--- config.mk ---
export PLATFORM = ihp-sg13g2
export DESIGN_NAME = alert_time_counter
export DESIGN_NICKNAME = d
export VERILOG_FILES = /design/src/rtl/alert_pkg.sv /design/src/rtl/sec_tick_gen.sv /design/src/rtl/alert_time_counter.sv
export SDC_FILE = /design/constraint.sdc
export NUM_CORES = 1
export LEC_CHECK = 0
export BUFFER_PORTS_ARGS = -buffer_cell sg13g2_buf_2
export CORE_MARGIN = 25
export CORE_UTILIZATION = 35
export CTS_CLUSTER_DIAMETER = 80
export DETAILED_ROUTE_END_ITERATION = 8
export PLACE_DENSITY = 0.62
export REMOVE_ABC_BUFFERS = 1
export SYNTH_ARGS = -nofsm -noshare
export SYNTH_HDL_FRONTEND = slang
export SYNTH_HIERARCHICAL = 1
export SYNTH_SLANG_ARGS = --single-unit
--- constraint.sdc ---
create_clock -name clk -period 3.24 [get_ports clk]
set_clock_uncertainty 0.15 [all_clocks]
set_input_delay 0.648 -clock clk [delete_from_list [all_inputs] [get_ports clk]]
set_output_delay 0.648 -clock clk [all_outputs]
set_load 0.01 [all_outputs]
--- src/rtl/alert_pkg.sv ---
// Shared types and limits for the alarm-clock timekeeping core.
package alert_pkg;

    typedef enum logic [2:0] {
        MODE_RUN          = 3'd0,
        MODE_SET_HOUR     = 3'd1,
        MODE_SET_MIN      = 3'd2,
        MODE_SET_ALM_HOUR = 3'd3,
        MODE_SET_ALM_MIN  = 3'd4
    } mode_t;

    localparam logic [5:0] SEC_MAX  = 6'd59;
    localparam logic [5:0] MIN_MAX  = 6'd59;
    localparam logic [4:0] HOUR_MAX = 5'd23;

    function automatic mode_t next_mode(input mode_t m);
        case (m)
            MODE_RUN:          return MODE_SET_HOUR;
            MODE_SET_HOUR:     return MODE_SET_MIN;
            MODE_SET_MIN:      return MODE_SET_ALM_HOUR;
            MODE_SET_ALM_HOUR: return MODE_SET_ALM_MIN;
            default:           return MODE_RUN;
        endcase
    endfunction

    // Modulo increment shared by the minute/second and (zero-extended) hour fields.
    function automatic logic [5:0] inc_wrap(input logic [5:0] v, input logic [5:0] max);
        return (v >= max) ? 6'd0 : v + 6'd1;
    endfunction

endpackage

--- src/rtl/sec_tick_gen.sv ---
// Prescaler: strobes tick while the count sits on its last value; hold parks it at zero.
module sec_tick_gen
    import alert_pkg::*;
#(
    parameter int CLK_DIV = 50_000_000
) (
    input  logic clk,
    input  logic rst,
    input  logic hold,
    output logic tick
);

    localparam int CW = $clog2(CLK_DIV);
    localparam logic [CW-1:0] LAST = CW'(CLK_DIV - 1);

    logic [CW-1:0] count;

    // Combinational strobe so the parent can register sec_tick and the time on one edge.
    assign tick = !hold && (count == LAST);

    always_ff @(posedge clk) begin
        if (rst || hold || tick) begin
            count <= '0;
        end else begin
            count <= count + 1'b1;
        end
    end

endmodule

--- src/rtl/alert_time_counter.sv ---
// Alarm-clock core: mode FSM, hh:mm:ss counters, alarm compare and ring timer.
//  state             | meaning
//  MODE_RUN          | time counts, inc ignored
//  MODE_SET_HOUR     | time frozen (sec=0), inc bumps hour
//  MODE_SET_MIN      | time frozen (sec=0), inc bumps minute
//  MODE_SET_ALM_HOUR | time counts, display shows alarm, inc bumps alarm hour
//  MODE_SET_ALM_MIN  | time counts, display shows alarm, inc bumps alarm minute
module alert_time_counter
    import alert_pkg::*;
#(
    parameter int CLK_DIV    = 50_000_000,
    parameter int ALARM_SECS = 30
) (
    input  logic       clk,
    input  logic       rst,
    input  logic       mode_btn,
    input  logic       inc_btn,
    input  logic       alarm_en,
    input  logic       stop_btn,
    output logic [5:0] disp_sec,
    output logic [5:0] disp_min,
    output logic [4:0] disp_hour,
    output logic [2:0] mode,
    output logic       alarm_out,
    output logic       sec_tick
);

    localparam logic [5:0] RING_LOAD = 6'(ALARM_SECS);

    mode_t      mode_q, mode_d;
    logic       wrap, hold, inc_ok, trigger, alm_disp, alarm_d;
    logic [5:0] sec_q, sec_d, min_q, min_d, alm_min_q, alm_min_d, ring_q, ring_d;
    logic [4:0] hour_q, hour_d, alm_hour_q, alm_hour_d;

    assign hold = (mode_q == MODE_SET_HOUR) || (mode_q == MODE_SET_MIN);
    assign mode = mode_q;

    sec_tick_gen #(.CLK_DIV(CLK_DIV)) u_tick (
        .clk  (clk),
        .rst  (rst),
        .hold (hold),
        .tick (wrap)
    );

    always_comb begin
        mode_d     = mode_btn ? next_mode(mode_q) : mode_q;
        sec_d      = sec_q;
        min_d      = min_q;
        hour_d     = hour_q;
        alm_hour_d = alm_hour_q;
        alm_min_d  = alm_min_q;
        ring_d     = ring_q;
        alarm_d    = alarm_out;
        inc_ok     = inc_btn && !mode_btn;

        if (wrap) begin
            sec_d = inc_wrap(sec_q, SEC_MAX);
            if (sec_q == SEC_MAX) begin
                min_d = inc_wrap(min_q, MIN_MAX);
                if (min_q == MIN_MAX) begin
                    hour_d = 5'(inc_wrap({1'b0, hour_q}, {1'b0, HOUR_MAX}));
                end
            end
        end

        case (mode_q)
            MODE_SET_HOUR: begin
                sec_d = '0;
                if (inc_ok) hour_d = 5'(inc_wrap({1'b0, hour_q}, {1'b0, HOUR_MAX}));
            end
            MODE_SET_MIN: begin
                sec_d = '0;
                if (inc_ok) min_d = inc_wrap(min_q, MIN_MAX);
            end
            MODE_SET_ALM_HOUR: begin
                if (inc_ok) alm_hour_d = 5'(inc_wrap({1'b0, alm_hour_q}, {1'b0, HOUR_MAX}));
            end
            MODE_SET_ALM_MIN: begin
                if (inc_ok) alm_min_d = inc_wrap(alm_min_q, MIN_MAX);
            end
            default: ;
        endcase

        // Only a second tick can land on the setpoint; edits never trigger.
        trigger = wrap && alarm_en && (ring_q == '0) && (sec_d == '0)
                  && (min_d == alm_min_q) && (hour_d == alm_hour_q);

        if (stop_btn || !alarm_en) begin
            ring_d  = '0;
            alarm_d = 1'b0;
        end else if (trigger) begin
            ring_d  = RING_LOAD;
            alarm_d = 1'b1;
        end else if (wrap && (ring_q != '0)) begin
            ring_d  = ring_q - 6'd1;
            alarm_d = (ring_q != 6'd1);
        end

        alm_disp = (mode_d == MODE_SET_ALM_HOUR) || (mode_d == MODE_SET_ALM_MIN);
    end

    always_ff @(posedge clk) begin
        if (rst) begin
            mode_q     <= MODE_RUN;
            sec_q      <= '0;
            min_q      <= '0;
            hour_q     <= '0;
            alm_hour_q <= '0;
            alm_min_q  <= '0;
            ring_q     <= '0;
            alarm_out  <= 1'b0;
            sec_tick   <= 1'b0;
            disp_sec   <= '0;
            disp_min   <= '0;
            disp_hour  <= '0;
        end else begin
            mode_q     <= mode_d;
            sec_q      <= sec_d;
            min_q      <= min_d;
            hour_q     <= hour_d;
            alm_hour_q <= alm_hour_d;
            alm_min_q  <= alm_min_d;
            ring_q     <= ring_d;
            alarm_out  <= alarm_d;
            sec_tick   <= wrap;
            disp_sec   <= alm_disp ? 6'd0 : sec_d;
            disp_min   <= alm_disp ? alm_min_d : min_d;
            disp_hour  <= alm_disp ? alm_hour_d : hour_d;
        end
    end

endmodule

==> impl_metrics.py, run 1 <==
metrics = {
    "outcome": {
        "status": "finished with violations",
        "failed_checks": "fanout limit",
    },
    "power": {
        "power.total_mw": 2.554,
        "p_per_area_nw_per_um2": 247.0,
        "ir_drop_mv": 4.192,
        "p_leak_nw": 940.2,
    },
    "die": {
        "core_um2": 24700,
        "die_area_um2": 44040,
        "start_util_pct": 36.21,
        "dieWidth_um": 209.9,
        "io_pins": 28,
        "taps": 0,
        "rows": 41,
        "die_y_um": 209.9,
    },
    "sta": {
        "rsz0062_at_grt": "false",
        "hold_viol_final": 0,
        "slew_viol_final": 0,
        "worst_pin_slew_ps": 456.9,
        "slew_headroom_pct": 81.78,
        "setup_tns_ps": 0,
        "finalCritPeriodShare_pct": 89.89,
        "drv_fanout": 1,
        "timing.fmax_mhz": 343.4,
        "setup_violations": 0,
        "min_period_ps": 2912,
    },
    "clock_tree": {
        "cts_setup_buffers": 0,
        "hold_buffers": 0,
        "numCtsBuffers": 17,
        "cts.clk_slew.worst_paths_ps": 30,
        "cts_resized": 0,
        "cts_sinks": 82,
        "cts_root_buf": "buf_8",
        "insertion_delay_ps": 310,
        "cts_max_level": 4,
        "cts_tree": "built",
        "clockBufferDepth": 2,
    },
    "yosys": {
        "yosys_warnings": 4,
        "ys.flop_type": "dfrbpq_1",
        "synth_top_area_share_pct": 44.92,
        "ys_ff_latch": 82,
        "postSynthCellCount": 589,
        "ys_seq_area_share_pct": 44.92,
        "synth.area.top_cells": "dfrbpq_1 45%, nor2_1 8.1%, xor2_1 3.9%",
        "syn-mean-instance-area_um2": 15.18,
        "syn_area_um2": 8943,
        "synth_cell_type_count": 37,
        "synth_top_cell_by_area": "dfrbpq_1",
    },
    "global_route": {
        "grt_pass1_wl_mm": 24.48,
        "grt_overflow_total": 0,
        "grt_max_degree": 17,
        "antenna_found_initial": 0,
        "grt_pass1_vias": 3973,
        "grt_use_total_pct": 4.755,
    },
    "flow_run": {
        "drv_cap": 0,
    },
    "routing": {
        "post_drt_wl_per_cell_um": 21.24,
        "vias_per_cell": 5.755,
        "metal2_length_mm": 8.459,
        "wl_metal4_um": 372,
        "drtAntennaViolNets": 0,
        "dr.pass1.iters": 4,
        "num_vias": 4086,
        "finalWirelength_mm": 15.08,
        "wl_metal3_mm": 6.251,
        "drcViolationCount": 0,
        "initialDrtViolationCount": 196,
    },
    "setup_path": {
        "timing_worst_setup_path_type": "flop to flop",
        "cp_max_fo": 7,
        "end_kind": "flop",
        "cp_data_required_time_ps": 3270,
        "r2r_cells": 12,
        "worstPathArrival_ps": 2940,
        "crit_path_start_kind": "flop",
    },
    "finish": {
        "layout_commonest_cell": "nor2_1",
        "multiInputGateArea_um2": 4382,
        "syn_to_final_growth_pct": 15.60,
        "mostFrequentLayoutCells": "100 x nor2_1, 82 x dfrbpq_1, 82 x tiehi",
        "fillers": 1537,
        "drive_gt1_share_pct": 7.887,
        "antenna_cells": 0,
        "regArea_um2": 4017,
        "nets": 704,
    },
    "place": {
        "dp_hpwl_mm": 11.91,
        "io_buffers": 27,
        "gp_congestion": 0.4715,
    },
    "min_path": {
        "min_path_cells": 2,
        "worstHoldPathType": "flop to flop",
    },
}
[cells in the mapped netlist (11+ instances only)]
cell      count
nor2b_1      20
xnor2_1      13
inv_1        13
and2_1       18
buf_1        26
o21ai_1      34
nand4_1      24
xor2_1       24
dfrbpq_1     82
mux2_1       11
nand2b_1     19
a21oi_1      38
nand2_1      46
nand3_1      25
nor2_1      100
[power breakdown]
group,total (mW),internal (mW),switching [mW]
clock network,1.09,0.752,0.334
registers,1.39,1.38,0.00527
logic,0.0786,0.0254,0.0532
total,2.55,2.16,0.392
[routing by layer]
metal   global-route usage, %  vias up  share of wire, %
Metal1                      -     2208                 -
Metal2                  12.61     1801                56
Metal3                  7.014       77                41
Metal4                      0        0               2.5
Metal5                      0        -                 0
[area by class of cell]
| type | instances | share of cell area [%] |
|---|---|---|
| Timing Repair Buffer | 55 | 4.335 |
| Inverter | 13 | 0.6844 |
| Sequential cell | 82 | 38.86 |
| Multi-Input combinational cell | 447 | 42.38 |
| Tie cell | 82 | 5.756 |
| Clock buffer | 17 | 7.248 |
| Clock inverter | 14 | 0.7371 |
[final timing paths]
check | from | endpoint | slack (ps)
max | u_tick/count[12] | ring_q[2] | 330
max reg2reg | u_tick/count[12] | ring_q[2] | 330
min reg2reg | ring_q[5] | ring_q[5] | 130
min | ring_q[5] | ring_q[5] | 130
[critical path, cell delays in order (launching register included)]
cell and delay (ps):
dfrbpq_1 240, nand2_1 130, nor3_2 170, nand4_1 190
nor2_1 270, nand4_1 350, or4_1 340, a21oi_2 120
a22oi_1 130, xnor2_1 170, nor4_2 180, nand4_1 250
a21oi_1 110
[registers in the layout, summed over array words and instances (netlist names)]
signal,flops
sec_tick,1
disp_min,6
min_q,6
disp_sec,6
alm_min_q,6
u_tick/count,26
disp_hour,5
hour_q,5
mode,3
sec_q,6
alarm_out,1
alm_hour_q,5
ring_q,6
[logic make-up (layout without fill, tap and decap cells)]
group                     Yosys count  after routing  share of synthesized area (%)
buffers and inverters              58             99                          5.924
muxes                              13             13                          2.678
xor gates and xnor gates           37             37                          6.005
other                               2             82                         0.1623
AOI/OAI and AO/OA                  87             87                          9.350
and+or+nand+nor                   310            310                          30.96
DFF                                82             82                          44.92
[through the flow]
stage | hold slack [ps] | utilization, % | instances | area, µm² | setup slack (ps)
5_1_grt | 153.4 | 41.86 | 710 | 10340 | 76.39
4_1_cts | 133.3 | 41.86 | 710 | 10340 | 303.0
2_1_floorplan | 105.4 | - | 624 | 9065 | 548.9
3_5_place_dp | 124.8 | 38.52 | 679 | 9513 | 322.0
3_3_place_gp | 118.7 | 38.52 | 679 | 9513 | 471.1
6_report | 128.6 | 41.86 | 710 | 10340 | 327.7
Power figures use the tool's default switching activity.
==> inputs of run 2 (changes only) <==
Settings changed: REMOVE_ABC_BUFFERS 1 to not set, SKIP_CTS_REPAIR_TIMING set to 1, TNS_END_PERCENT set to 50.
==> run 2 against run 1 <==
The run still ends with fanout limit unresolved. Critical path depth stayed put. Total power is essentially flat. Maximum frequency up 0.37%. Largest cell class unchanged. Highest routed layer is now Metal5.
==> impl_metrics.py, run 2 (synthesized netlist as in run 1, its figures left out) <==
metrics = {
    "power": {
        "p_leak_nw": 938.8,
        "p_per_area_nw_per_um2": 247.2,
        "p_switching_mw": 0.3907,
        "seqPwrFrac_pct": 54.4,
        "netSwitchingFraction_pct": 15.31,
        "clkPwrFrac_pct": 42.5,
        "internal_power_mw": 2.160,
        "ir_drop_mv": 4.699,
        "pwr-share-comb_pct": 3.1,
    },
    "global_route": {
        "grt_pass1_wl_mm": 25.32,
        "antenna_found_initial": 0,
        "grt_use_total_pct": 4.952,
        "grt_pass1_vias": 4027,
        "grt_max_degree": 17,
        "grt_overflow_total": 0,
    },
    "clock_tree": {
        "cts_root_buf": "buf_8",
        "insertion_delay_ps": 300,
        "clockBufferDepth": 2,
        "cts_max_level": 4,
        "cts_sinks": 82,
        "numCtsBuffers": 17,
        "cts_tree": "built",
        "cts.clk_slew.worst_paths_ps": 30,
    },
    "setup_path": {
        "cp_max_fo": 7,
        "cp_data_required_time_ps": 3260,
        "timing_worst_setup_path_type": "flop to flop",
        "worstPathArrival_ps": 2920,
        "end_kind": "flop",
        "crit_path_start_kind": "flop",
    },
    "finish": {
        "fin_cells": 708,
        "multiInputGateArea_um2": 4382,
        "fillers": 1554,
        "syn_to_final_growth_pct": 15.44,
        "regArea_um2": 4017,
        "antenna_cells": 0,
        "layout_commonest_cell": "nor2_1",
        "regMostFlops": "u_tick/count",
        "largest_register_ffs": 26,
        "drive_gt1_share_pct": 7.910,
        "nets": 702,
        "mostFrequentLayoutCells": "100 x nor2_1, 82 x dfrbpq_1, 82 x tiehi",
    },
    "routing": {
        "vias_per_cell": 5.860,
        "post_drt_wl_per_cell_um": 22.28,
        "drcViolationCount": 0,
        "num_vias": 4149,
        "initialDrtViolationCount": 310,
        "finalWirelength_mm": 15.78,
        "dr.pass1.iters": 4,
        "drtAntennaViolNets": 0,
    },
    "place": {
        "io_buffers": 27,
        "gp_congestion": 0.4842,
        "placedCellCount": 677,
        "dp_hpwl_mm": 12.42,
    },
    "sta": {
        "slew_viol_final": 0,
        "rsz0062_at_grt": "false",
        "setup_tns_ps": 0,
        "min_period_ps": 2902,
        "timing.fmax_mhz": 344.6,
        "slew_headroom_pct": 83.74,
        "finalCritPeriodShare_pct": 89.56,
        "worst_pin_slew_ps": 407.6,
        "drv_fanout": 1,
        "hold_viol_final": 0,
        "setup_violations": 0,
    },
    "die": {
        "start_util_pct": 36.21,
        "io_pins": 28,
        "core_um2": 24700,
        "rows": 41,
        "die_area_um2": 44040,
        "die_y_um": 209.9,
        "dieWidth_um": 209.9,
        "taps": 0,
    },
    "flow_run": {
        "drv_cap": 0,
    },
    "outcome": {
        "status": "finished with violations",
        "failed_checks": "fanout limit",
    },
    "min_path": {
        "worstHoldPathType": "flop to flop",
    },
}
[run 2: cell types whose count changed in the layout (fill, tap and decap cells not counted)]
cell / delta
buf_1: -2
[run 2: worst max-delay path: stages (launching register included)]
cell and delay [ps]:
dfrbpq_1 240, nand2_1 130, nor3_2 170, nand4_1 200, nor2_1 280, nand4_1 340
nor4_2 280, nor2_1 160, mux2_2 190, xor2_1 120, nor4_2 150, nand4_1 230
a21oi_1 120
[run 2: worst paths after layout]
kind,start,endpoint,slack (ps),depth (start not counted)
max,u_tick/count[12],ring_q[1],340,12
min,ring_q[5],ring_q[5],130,2
max reg2reg,u_tick/count[12],ring_q[1],340,12
min reg2reg,ring_q[5],ring_q[5],130,2
[run 2: power groups by stage]
stage               clock network (mW)  registers, mW  logic (mW)
finish                            1.08           1.39      0.0784
global route                      1.15           1.39      0.0893
CTS                               1.11           1.39      0.0777
detailed placement                   0           1.40      0.0773
global placement                     0           1.40      0.0766
floorplan                            0           1.40      0.0598
[run 2: layout make-up]
class	instances	share of cell area [%]
multi-input cells	447	42.44
clock buffers	17	7.258
inverters	13	0.6854
tie cells	82	5.765
clock inverters	14	0.7381
flip-flops and latches	82	38.91
repair buffers	53	4.200
[run 2: per-layer routing]
| metal | global-route usage [%] | up-vias | wire length [µm] |
|---|---|---|---|
| Metal1 | - | 2202 | - |
| Metal2 | 12.87 | 1814 | 8400 |
| Metal3 | 7.299 | 131 | 6523 |
| Metal4 | 0.2059 | 2 | 815 |
| Metal5 | 0.04680 | - | 37 |
[run 2: metrics by stage]
| stage | area, µm² | utilization [%] | setup WS [ps] | total power, mW | hold slack, ps |
|---|---|---|---|---|---|
| final | 10320 | 41.80 | 338.3 | 2.552 | 126.8 |
| after floorplan | 9524 | - | 767.6 | 1.460 | 105.4 |
| after global routing | 10320 | 41.80 | 4.476 | 2.633 | 143.9 |
| after global placement | 9498 | 38.46 | 493.9 | 1.477 | 124.8 |
| after detailed placement | 9498 | 38.46 | 349.7 | 1.478 | 118.1 |
| after CTS | 10320 | 41.80 | 331.8 | 2.579 | 127.1 |
==> inputs of run 3 (changes only) <==
Settings changed: CTS_CLUSTER_SIZE set to 6, SYNTH_HIERARCHICAL 1 to not set.
==> run 3 against run 2 <==
The run still ends with fanout limit unresolved. Routed wire length is 0.18% higher. Synthesized area is 0.14% higher. Highest routed layer unchanged. Synthesized cell count increased by 2.4%. Non-clock buffer count is 3 lower. Die area rose by 0.11%. Critical path depth fell by 1. Count of clock-buffer cells in the layout unchanged. Largest power group unchanged.
==> impl_metrics.py, run 3 <==
metrics = {
    "outcome": {
        "status": "finished with violations",
        "failed_checks": "fanout limit",
    },
    "sta": {
        "worst_pin_slew_ps": 379.9,
        "drv_fanout": 1,
        "slew_headroom_pct": 84.85,
        "setup_tns_ps": 0,
        "timing.fmax_mhz": 406.6,
        "finalCritPeriodShare_pct": 75.90,
        "hold_viol_final": 0,
        "setup_violations": 0,
        "fin_ws_ps": 780.8,
        "rsz0062_at_grt": "false",
        "min_period_ps": 2459,
        "holdWs_ps": 152.0,
        "slew_viol_final": 0,
    },
    "yosys": {
        "synth_mux_area_share_pct": 1.621,
        "synth-compound-area-share_pct": 12.44,
        "yosys.area_share.simple_pct": 29.78,
        "synth_most_common_cell": "nor2_1",
        "syn-mean-instance-area_um2": 14.85,
        "synth_xor_area_share_pct": 5.349,
        "synth.top_cells.by_count": "91 x nor2_1, 82 x dfrbpq_1, 48 x a21oi_1",
        "synth_cell_type_count": 34,
        "synth_top_cell_by_area": "dfrbpq_1",
        "synth_top_area_share_pct": 44.86,
        "ys_seq_area_share_pct": 44.86,
        "postSynthCellCount": 603,
        "ys_ff_latch": 82,
        "ys.flop_type": "dfrbpq_1",
        "synth.area.top_cells": "dfrbpq_1 45%, nor2_1 7.4%, a21oi_1 4.9%",
        "yosys_warnings": 1,
        "syn_area_um2": 8956,
        "synth_comb_area_leader": "simple AND/OR/NAND/NOR gates",
    },
    "routing": {
        "post_drt_wl_per_cell_um": 22.17,
        "drtAntennaViolNets": 0,
        "drcViolationCount": 0,
        "initialDrtViolationCount": 299,
        "routed.top_layer": "Metal5",
        "dr.pass1.iters": 4,
        "vias_per_cell": 5.825,
        "num_vias": 4153,
        "finalWirelength_mm": 15.81,
        "metal2_length_mm": 8.618,
        "wl_metal4_um": 611,
        "wl_metal3_mm": 6.573,
    },
    "power": {
        "clkPwrFrac_pct": 42.9,
        "pwr-share-comb_pct": 2.7,
        "p_per_area_nw_per_um2": 245.7,
        "internal_power_mw": 2.151,
        "ir_drop_mv": 2.788,
        "p_leak_nw": 939.2,
        "p_switching_mw": 0.3940,
        "netSwitchingFraction_pct": 15.47,
        "seqPwrFrac_pct": 54.4,
    },
    "clock_tree": {
        "cts_max_level": 4,
        "cts_tree": "built",
        "numCtsBuffers": 17,
        "cts_sinks": 82,
        "clockBufferDepth": 2,
        "cts.clk_slew.worst_paths_ps": 30,
        "cts_root_buf": "buf_8",
        "insertion_delay_ps": 300,
    },
    "finish": {
        "syn_to_final_growth_pct": 15.72,
        "final_util_pct": 41.96,
        "nets": 707,
        "regMostFlops": "u_tick.count",
        "largest_register_ffs": 26,
        "layout_commonest_cell": "nor2_1",
        "fillers": 1546,
        "drive_gt1_share_pct": 7.153,
        "mostFrequentLayoutCells": "91 x nor2_1, 82 x dfrbpq_1, 82 x tiehi",
        "antenna_cells": 0,
        "fin_cells": 713,
    },
    "setup_path": {
        "cp_max_fo": 8,
        "crit_slowest_cell": "or4_1",
        "worstPathArrival_ps": 2490,
        "r2r-end": "ring_q[5]",
        "timing_worst_setup_path_type": "flop to flop",
        "r2r_cells": 11,
        "cp_data_required_time_ps": 3270,
        "r2r-start": "u_tick.count[0]",
        "path_cells": "nand4_1, nor2_2, and3_1, buf_1, buf_1, a21o_1, a21o_1, a22oi_1, or2_1, or4_1, and4_1",
        "end_kind": "flop",
        "slowest_delay_ps": 310,
        "reg2reg_slack_ps": 780,
        "crit_path_start_kind": "flop",
    },
    "flow_run": {
        "drv_cap": 0,
    },
    "place": {
        "io_buffers": 27,
        "dp_hpwl_mm": 12.27,
        "dp_slack_ps": 710.6,
        "gp_congestion": 0.4855,
        "placedCellCount": 682,
    },
    "die": {
        "rows": 41,
        "die_y_um": 210.0,
        "die_area_um2": 44090,
        "io_pins": 28,
        "taps": 0,
        "core_um2": 24700,
        "dieWidth_um": 210.0,
        "start_util_pct": 36.26,
    },
    "global_route": {
        "antenna_found_initial": 0,
        "grt_max_degree": 17,
        "grt_use_total_pct": 4.950,
        "grt_overflow_total": 0,
        "grt_pass1_vias": 4125,
        "grt_pass1_wl_mm": 25.49,
    },
    "min_path": {
        "holdPathEnd": "ring_q[5]",
        "min_path_cells": 1,
        "holdCritStartpoint": "ring_q[5]",
        "worstHoldPathType": "flop to flop",
    },
}
run 3: cell count changes after synthesis, moves of 10 or more:
cell and delta:
nand4_1 -17, buf_1 +15, nand2_1 -12, nor2b_1 +10, a21oi_1 +10
run 3: worst max path at each step:
| stage | slack, ps | to | cells past startpoint | start |
|---|---|---|---|---|
| floorplan | 940 | ring_q[5] | 12 | mode_btn |
| global placement | 760 | ring_q[5] | 10 | mode_btn |
| CTS | 780 | ring_q[5] | 11 | u_tick.count[0] |
| finish | 780 | ring_q[5] | 11 | u_tick.count[0] |
| global route | 560 | alarm_out | 11 | u_tick.count[0] |
| detailed placement | 710 | ring_q[5] | 10 | mode_btn |
run 3: metal layers:
| metal | up-vias | global-route usage (%) |
|---|---|---|
| Metal5 | - | 0 |
| Metal4 | 2 | 0.2249 |
| Metal3 | 115 | 7.492 |
| Metal2 | 1810 | 12.65 |
| Metal1 | 2226 | - |
run 3: critical path, delay by kind of cell (launching register included):
kind | cells | cell delay [ps]
compound gates | 3 | 430
buf+inv | 2 | 360
flops | 1 | 220
simple gates | 6 | 1180
run 3: logic make-up (layout without fill, tap and decap cells):
kind of cell	count (synthesis)	count (layout)
other	1	82
xor gates and xnor gates	33	33
AOI/OAI and AO/OA	112	112
DFF	82	82
buffers and inverters	72	101
and+or+nand+nor	295	295
muxes	8	8
run 3: metrics by stage:
| stage | cell area [µm²] | total power, mW |
|---|---|---|
| floorplan | 9544 | 1.447 |
| global placement | 9538 | 1.464 |
| detailed placement | 9538 | 1.465 |
| CTS | 10360 | 2.569 |
| global route | 10360 | 2.622 |
| finish | 10360 | 2.546 |
run 3: area by class of cell:
cell class	instances	area (µm²)	share of cell area, %
clock buffer	17	749.3	7.230
clock inverter	14	76.20	0.7353
inverter	20	108.9	1.050
multi-input combinational	448	4405	42.51
sequential	82	4017	38.76
tie	82	595.1	5.742
timing repair buffer	50	411.9	3.974
run 3: power by group through the flow:
stage | registers [mW] | clock network, mW | logic, mW
3_3_place_gp | 1.40 | 0 | 0.0676
3_5_place_dp | 1.40 | 0 | 0.0681
6_report | 1.38 | 1.09 | 0.0693
5_1_grt | 1.38 | 1.16 | 0.0790
4_1_cts | 1.38 | 1.12 | 0.0686
2_1_floorplan | 1.40 | 0 | 0.0513
